## config.mk

```make
export PLATFORM = asap7
export DESIGN_NAME = mult_div_unit
export DESIGN_NICKNAME = d
export VERILOG_FILES = /design/src/rtl/mult_div_unit.sv
export SDC_FILE = /design/constraint.sdc
export NUM_CORES = 1
export LEC_CHECK = 0
export ABC_AREA = 1
export BUFFER_PORTS_ARGS = -buffer_cell BUFx2_ASAP7_75t_R
export CORE_ASPECT_RATIO = 1.2
export CORE_MARGIN = 0.5
export CORE_UTILIZATION = 45
export CORNER = BC
export CTS_CLUSTER_SIZE = 16
export DETAILED_ROUTE_END_ITERATION = 10
export SLEW_MARGIN = 30
export SYNTH_ARGS = -nofsm -noshare
export SYNTH_HDL_FRONTEND = slang
export SYNTH_SLANG_ARGS = --single-unit
```

## constraint.sdc

```tcl
# times in ps, capacitances in fF
create_clock -name clk -period 635 [get_ports clk]
set_clock_uncertainty 5 [all_clocks]
set_input_delay 190.5 -clock clk [delete_from_list [all_inputs] [get_ports clk]]
set_output_delay 190.5 -clock clk [all_outputs]
set_load 0.5 [all_outputs]
```

## src/rtl/mult_div_unit.sv

```systemverilog
// rtl/mult_div_unit.sv - iterative radix-2 multiply/divide engine producing HI/LO
//
// One radix-2 step per clock. A start edge (E0) latches the operands; the
// edge completing step SIZE (E(SIZE)) loads hiOut/loOut and pulses done.
//
// Optional feature macro: MULDIV_SIGNED_EN
//   defined   : signedOp port exists; signedOp=1 selects two's-complement ops
//   undefined : no signedOp port, all operations unsigned
//
// Ports:
//   clk       rising-edge clock
//   rst       asynchronous, active-high reset
//   start     request a new op (ignored while busy)
//   op        0 = multiply, 1 = divide
//   signedOp  0 = unsigned, 1 = signed (MULDIV_SIGNED_EN only)
//   operandA  multiplicand / dividend
//   operandB  multiplier / divisor
//   busy      high while iterating
//   done      one-cycle pulse, results valid
//   hiOut     multiply: upper product half; divide: remainder
//   loOut     multiply: lower product half; divide: quotient
//   divByZero high with done when a divide had operandB == 0

module mult_div_unit #(
  parameter int SIZE = 32
) (
  input  logic            clk,
  input  logic            rst,
  input  logic            start,
  input  logic            op,
`ifdef MULDIV_SIGNED_EN
  input  logic            signedOp,
`endif
  input  logic [SIZE-1:0] operandA,
  input  logic [SIZE-1:0] operandB,
  output logic            busy,
  output logic            done,
  output logic [SIZE-1:0] hiOut,
  output logic [SIZE-1:0] loOut,
  output logic            divByZero
);

  localparam int CW = $clog2(SIZE + 1);

  typedef enum logic [1:0] {IDLE, RUN, DONE} state_t;

  state_t          state;
  logic [CW-1:0]   count;
  logic            op_r;
  logic            dz_r;       // divide with a zero divisor
  logic            res_neg_r;  // negate product (mul) or quotient (div)
  logic            rem_neg_r;  // negate remainder (div only)
  logic [SIZE-1:0] m_r;        // multiplicand (mul) or divisor (div)
  logic [SIZE-1:0] acc_hi;     // product high half (mul) or partial remainder (div)
  logic [SIZE-1:0] acc_lo;     // multiplier/product low (mul) or dividend/quotient (div)

  // Signed-mode request, tied low when the feature is compiled out
  logic sgn;
`ifdef MULDIV_SIGNED_EN
  assign sgn = signedOp;
`else
  assign sgn = 1'b0;
`endif

  // Operand magnitudes taken at E0; the most negative value maps onto its
  // own bit pattern, which is the correct unsigned magnitude.
  logic            a_neg, b_neg;
  logic [SIZE-1:0] a_mag, b_mag;

  always_comb begin
    a_neg = sgn & operandA[SIZE-1];
    b_neg = sgn & operandB[SIZE-1];
    a_mag = a_neg ? (~operandA + SIZE'(1)) : operandA;
    b_mag = b_neg ? (~operandB + SIZE'(1)) : operandB;
  end

  // One iteration step of the shared datapath
  logic [SIZE:0]   mul_sum;
  logic [SIZE:0]   div_shift;
  logic [SIZE:0]   div_trial;
  logic            div_ok;
  logic [SIZE-1:0] step_hi, step_lo;

  always_comb begin
    // Shift-add: add multiplicand when the current multiplier LSB is set,
    // then shift {carry, hi, lo} right by one.
    mul_sum   = {1'b0, acc_hi} + (acc_lo[0] ? {1'b0, m_r} : {(SIZE+1){1'b0}});
    // Restoring: shift the next dividend bit into the remainder, try to
    // subtract; the borrow bit decides the quotient bit. A zero divisor
    // always succeeds, giving an all-ones quotient and remainder == dividend.
    div_shift = {acc_hi, acc_lo[SIZE-1]};
    div_trial = div_shift - {1'b0, m_r};
    div_ok    = ~div_trial[SIZE];
    if (!op_r) begin
      step_hi = mul_sum[SIZE:1];
      step_lo = {mul_sum[0], acc_lo[SIZE-1:1]};
    end else begin
      step_hi = div_ok ? div_trial[SIZE-1:0] : div_shift[SIZE-1:0];
      step_lo = {acc_lo[SIZE-2:0], div_ok};
    end
  end

  // Sign correction applied to the final step's result
  logic [2*SIZE-1:0] prod_fix;
  logic [SIZE-1:0]   res_hi, res_lo;

  always_comb begin
    prod_fix = res_neg_r ? (~{step_hi, step_lo} + (2*SIZE)'(1)) : {step_hi, step_lo};
    if (!op_r) begin
      res_hi = prod_fix[2*SIZE-1:SIZE];
      res_lo = prod_fix[SIZE-1:0];
    end else begin
      res_hi = rem_neg_r ? (~step_hi + SIZE'(1)) : step_hi;
      res_lo = res_neg_r ? (~step_lo + SIZE'(1)) : step_lo;
    end
  end

  always_ff @(posedge clk or posedge rst) begin
    if (rst) begin
      state     <= IDLE;
      count     <= '0;
      op_r      <= 1'b0;
      dz_r      <= 1'b0;
      res_neg_r <= 1'b0;
      rem_neg_r <= 1'b0;
      m_r       <= '0;
      acc_hi    <= '0;
      acc_lo    <= '0;
      busy      <= 1'b0;
      done      <= 1'b0;
      divByZero <= 1'b0;
      hiOut     <= '0;
      loOut     <= '0;
    end else begin
      case (state)
        IDLE, DONE: begin
          done      <= 1'b0;
          divByZero <= 1'b0;
          if (start) begin
            op_r   <= op;
            dz_r   <= op & (operandB == '0);
            m_r    <= op ? b_mag : a_mag;
            acc_hi <= '0;
            acc_lo <= op ? a_mag : b_mag;
            // Divide by zero keeps the raw all-ones quotient; the remainder
            // correction restores the original dividend bits.
            res_neg_r <= (a_neg ^ b_neg) & ~(op & (operandB == '0));
            rem_neg_r <= op & a_neg;
            count  <= '0;
            busy   <= 1'b1;
            state  <= RUN;
          end else begin
            state <= IDLE;
          end
        end
        RUN: begin
          acc_hi <= step_hi;
          acc_lo <= step_lo;
          count  <= count + CW'(1);
          if (count == CW'(SIZE - 1)) begin
            hiOut     <= res_hi;
            loOut     <= res_lo;
            done      <= 1'b1;
            divByZero <= dz_r;
            busy      <= 1'b0;
            state     <= DONE;
          end
        end
        default: begin
          state <= IDLE;
          busy  <= 1'b0;
          done  <= 1'b0;
        end
      endcase
    end
  end

endmodule

```

# Word-level counts from Yosys, hierarchy flattened
# Cells that the tools add are included.
[totals]
regBits = 173
elab_cells = 53
input_bits = 68
out_inout_bits = 67
[op_classes]
n_reduce_logical = 9
addsub = 3
n_bitwise = 2
mux = 22
eq_ne = 5
[op_table]
columns = ["cell", "n"]
rows = [
  ["2-to-1 mux 32 bit", 8],
  ["one-hot mux 32 bit (2 select lines)", 2],
  ["adder 32 x 32 -> 33 bit", 1],
  ["subtractor 33 x 32 -> 33 bit", 1],
  ["zero test 32 bit", 1],
  ["one-hot mux 6 bit (2 select lines)", 1],
  ["AND reduction 2 bit", 5],
  ["adder 6 x 1 -> 6 bit, second input constant", 1],
  ["equality test 6 x 5 -> 1 bit, second input constant", 1],
  ["2-to-1 mux 1 bit", 6],
  ["2-to-1 mux 6 bit", 1],
  ["inequality test 2 bit, second input constant", 2],
  ["one-hot mux 1 bit (2 select lines)", 2],
  ["one-hot mux 2 bit (2 select lines)", 1],
  ["equality test 2 x 1 -> 1 bit, second input constant", 1],
  ["equality test 2 bit, second input constant", 1],
  ["zero test 2 bit", 1],
  ["2-to-1 mux 2 bit", 1],
  ["nonzero test 2 bit", 1],
  ["OR reduction 2 bit", 1],
  ["bitwise AND 1 bit", 1],
  ["NOT 1 bit", 1],
]

# Longest topological paths before layout
[logic_depth]
word_depth = 4
depth_mapped = 16
mapped_depth_nobuf = 15

# Worst setup path before layout
# OpenSTA, ideal clock, no wires.
[synth_timing]
path_type = "input to register"
from = "in start"
to = "reg acc_hi[10]"
slack_ps = 313.2
cell_stages = 6
required_ps = 614.6
arrival_time_ps = 301.4
setup_time_ps = 15.4
n_path_buf = 2
path_cell_list = "AND2x2 NOR2x1 BUFx2 BUFx2 NAND2x1 OAI21x1"
[synth_between]
elab_chain_len = 2
[synth_rtl]
columns = ["item", "line_no", "text"]
rows = [
  ["from (decl)", "29", "input logic start,"],
  ["inequality test 2 bit (no source line)", "--", ""],
  ["AND reduction 2 bit (no source line)", "--", ""],
  ["to (signal assigned)", "157", "acc_hi <= step_hi;"],
  ["to (decl)", "54", "logic [SIZE-1:0] acc_hi;"],
]
# No other way between the ends.
# A chain may end at the register's enable or synchronous reset.

# Worst setup path after layout
[layout_timing]
from = "reg acc_lo[31]"
to = "reg acc_hi[28]"
[layout_between]
elab_chain_len = 4
[layout_rtl]
columns = ["item", "line_no", "text"]
rows = [
  ["from (decl)", "55", "logic [SIZE-1:0] acc_lo;"],
  ["from (signal assigned)", "144", "acc_lo <= op ? a_mag : b_mag;"],
  ["from (signal assigned)", "158", "acc_lo <= step_lo;"],
  ["subtractor 33 x 32 -> 33 bit", "92", "div_trial = div_shift - {1'b0, m_r};"],
  ["2-to-1 mux 32 bit", "98", "step_hi = div_ok ? div_trial[SIZE-1:0] : div_shift[SIZE-1:0];"],
  ["2-to-1 mux 32 bit", "94", "if (!op_r) begin"],
  ["one-hot mux 32 bit (2 select lines)", "135", "case (state)"],
]
# No other way between the ends.

==> results by group <==
Global routing
  – Total track usage: 12.7%
  – Pin count of the biggest net entering global routing: a little over 70
  – GRT M2 Usage: 29.3%
  – Vias in the first global route: 16.9k
  – GR Util M3: 27.7%
  – M4 GRT Util: 2.14%
  – GRT busiest layer: M2
  – First-pass GRT wire length: 9390 um
  – Grt total ovfl: 0

Drt
  – Vias post-DR: 18.5k
  – Via density: 7.27
  – Drt initial violations: 333
  – M3 wire len: roughly 3200 um
  – Total wire length: between 6000 and 7000 um
  – Initial DRT Pass Iterations: 4
  – Remaining antenna violation count: 0
  – Drt drc: 0
  – M4 WL: 454 um
  – M2 WL: 2370 um
  – WL per Instance: 2.43 um

Synthesis
  – Post-Synthesis Cells: 2103
  – Compound-Gate Fraction of Synth Area: a little under a third
  – Syn Std Cell Area: 245 um2
  – Top FF cell, synth: DFFASRHQNx1
  – Sequential fraction of the synthesis area: 26.7%
  – Simple-Gate Fraction of Synth Area: between 20 and 30%
  – Adder-Cell Fraction of Synth Area: less than 1%
  – FF+latch count, synth: 172
  – Netlist cell types: 39
  – Post-synth ARST share: 100%
  – Xor/xnor cell area share of the yosys netlist: 6.31%
  – Ys Warns: 1
  – Largest family of logic cells by synthesized area: compound AO/OA/AOI/OAI gates
  – Synthesized area per cell: 0.116 um2

Setup path
  – Critical Path AT: 464 ps
  – Buf+Inv Stages, Crit Path: 1
  – Worst-path maximum fanout: 31
  – Cell family with most CP delay: XOR/XNOR gates
  – Type of origin of the critical path: flop
  – CP peak stage delay: between 90 and 100 ps
  – Endpoint type of the worst setup path: flop
  – CP max-delay cell: XOR2x2
  – Worst EP required: 675 ps
  – Crit Path Class: reg2reg
  – Crit-path cells: INVx1 > NOR2x1 > FAx1 > OAI21x1 > AOI21x1 > NAND2x1 > AOI21x1 > OAI21x1 > NAND2x2 > XOR2x2 > NOR2x1 > NOR2x1 > OAI21x1 > NAND2x1

Clock tree
  – Post-CTS Setup Bufs: 0
  – Clock sinks: 172
  – Hold buffer count at CTS: 0
  – Clock Path Buffers: 2
  – Worst-Skew Late Latency: approximately 68 ps
  – Clk slew on worst S/H paths: 12 ps
  – H-tree levels: 4
  – CTS buffer count: 17
  – CTS tree: built
  – Post-cts resize count: 0
  – Root buf cell: BUFx8

Timing
  – Fin crit share: 66.9%
  – Fin Setup TNS: 0 ps
  – Slew @ Worst Pin: 223 ps
  – Slew Viols, Final: 0
  – Final Hold Viols: 0
  – Max Freq: 2.36 GHz
  – Final min period: about 420 ps
  – Endpoints failing setup: 0
  – RSZ-0062 raised after global routing: false
  – Slew HR: between 30% and 40%

Floorplan
  – Num ports: 135
  – Std-Cell Core Area: 539 um2
  – Initial Utilization: a little under half
  – Die Y: 26.5 um
  – Row cnt: between 90 and 100
  – Die W: 22.3 um
  – Die ar.: 591 um2

Placed design
  – DP HPWL: 4980 um
  – IO buf count: between 100 and 150
  – Final Wtd Congestion: 0.670

Outcome
  – Status: finished clean

Finish
  – Fin nets: roughly 2.4k
  – Fraction of layout cells with a size suffix above 1: 21.0%
  – Area Overhead vs Synth: 9.33%
  – Ant diodes: 0

Flow run
  – Maxcap violations: 0

Hold path
  – Hold WC Path Type: reg2reg
## Yosys cell counts, drive strengths merged (15+ instances only)
cell       instances  share of area [%]
AO32              23                1.1
NOR2             302                 11
AND2              71                2.5
INV              351                6.3
XOR2              71                4.7
OAI21            180                8.6
DFFASRHQN        172                 27
AND3              15               0.54
NAND2            257                9.7
AOI21            207                9.9
AO21             172                6.2
OA21              91                3.8
BUF               99                3.6
NAND3             17                1.1
XNOR2             25                1.7
## stage by stage
| step | util (%) | cell area, um2 | cells | hold slack, ps | worst slack [ps] |
|---|---|---|---|---|---|
| 3_5_place_dp | 48.4 | 260 | 2515 | 42.0 | 204 |
| 6_report | 49.7 | 267 | 2545 | 42.7 | 210 |
| 3_3_place_gp | 48.4 | 260 | 2515 | 41.9 | 202 |
| 5_1_grt | 49.7 | 267 | 2545 | 44.0 | 196 |
| 4_1_cts | 49.7 | 267 | 2545 | 42.4 | 223 |
| 2_1_floorplan | - | 252 | 2274 | 39.3 | 116 |
## logic make-up (layout without fill, tap and decap cells)
group,after synthesis,in the layout
adders and majority gates,2,2
other,1,172
DFF,172,172
AOI/OAI and AO/OA,698,698
xor gates and xnor gates,96,96
and+or+nand+nor,684,684
buffers and inverters,450,533
## final timing paths
check / from / cells after the start / end / slack, ps
setup reg to reg: acc_lo[31]$_DFFE_PP0P_ / 14 / acc_hi[28]$_DFFE_PP0P_ / 210
hold / removal: divByZero$_DFFE_PP0P_ / 2 / divByZero$_DFFE_PP0P_ / 43
max in group asynchronous: rst / 3 / acc_hi[7]$_DFFE_PP0P_ / 359
min in group asynchronous: rst / 2 / loOut[15]$_DFFE_PP0P_ / 153
setup / recovery: acc_lo[31]$_DFFE_PP0P_ / 14 / acc_hi[28]$_DFFE_PP0P_ / 210
hold reg to reg: divByZero$_DFFE_PP0P_ / 2 / divByZero$_DFFE_PP0P_ / 43
## final cells by class
class,count,area [um2]
Timing Repair Buffer,152,11.5
Fill cell,3029,271
Sequential cell,172,65.2
Multi-Input combinational cell,1480,155
Tap cell,188,5.48
Tie cell,172,7.52
Inverter,351,15.6
Clock inverter,7,0.875
Clock buffer,23,6.17
## registers in the layout, indices dropped and copies added, names as in the netlist
register and cells:
acc_hi 32, acc_lo 32, hiOut 32, loOut 32, m_r 32, count 6, busy 1, divByZero 1
done 1, dz_r 1, op_r 1, state 1
## per-layer routing
metal	share of wire [%]	vias up
M1	-	7016
M5	1.9	0
M3	52	988
M4	7.4	91
M2	38	10402
M6	0	0
M7	0	-
## tightest hold or removal path, cell delays in order (launching register included)
cell and delay, ps:
DFFASRHQNx1 38, INVx1 7, AO22x1 14
## cells in the final DEF, fill, tap and decap left out, types with 3 or more instances in the layout
| master | netlist | layout |
|---|---|---|
| INVx1 | 342 | 341 |
| NOR2x1 | 290 | 289 |
| NAND2x1 | 234 | 234 |
| AOI21x1 | 207 | 207 |
| OAI21x1 | 180 | 180 |
| AO21x1 | 172 | 172 |
| DFFASRHQNx1 | 172 | 172 |
| TIEHIx1 | 1 | 172 |
| BUFx2 | 67 | 137 |
| OA21x2 | 91 | 91 |
| AND2x2 | 71 | 71 |
| XOR2x2 | 71 | 71 |
| AO32x1 | 23 | 23 |
| NAND2x2 | 23 | 23 |
| XNOR2x2 | 23 | 23 |
| NAND3x1 | 17 | 17 |
| BUFx16f | 0 | 16 |
| BUFx3 | 12 | 16 |
| AND3x1 | 15 | 14 |
| NOR2x2 | 12 | 13 |
| AO221x1 | 13 | 13 |
| OR3x1 | 8 | 8 |
| INVx2 | 7 | 7 |
| OR4x1 | 6 | 6 |
| OA211x2 | 5 | 5 |
| NOR3x1 | 4 | 4 |
| INVx3 | 1 | 4 |
| INVx5 | 0 | 4 |
| OR2x2 | 3 | 3 |
Power is not shown: default switching activity piles up to over one toggle a cycle in this logic, so the estimate is an artifact.
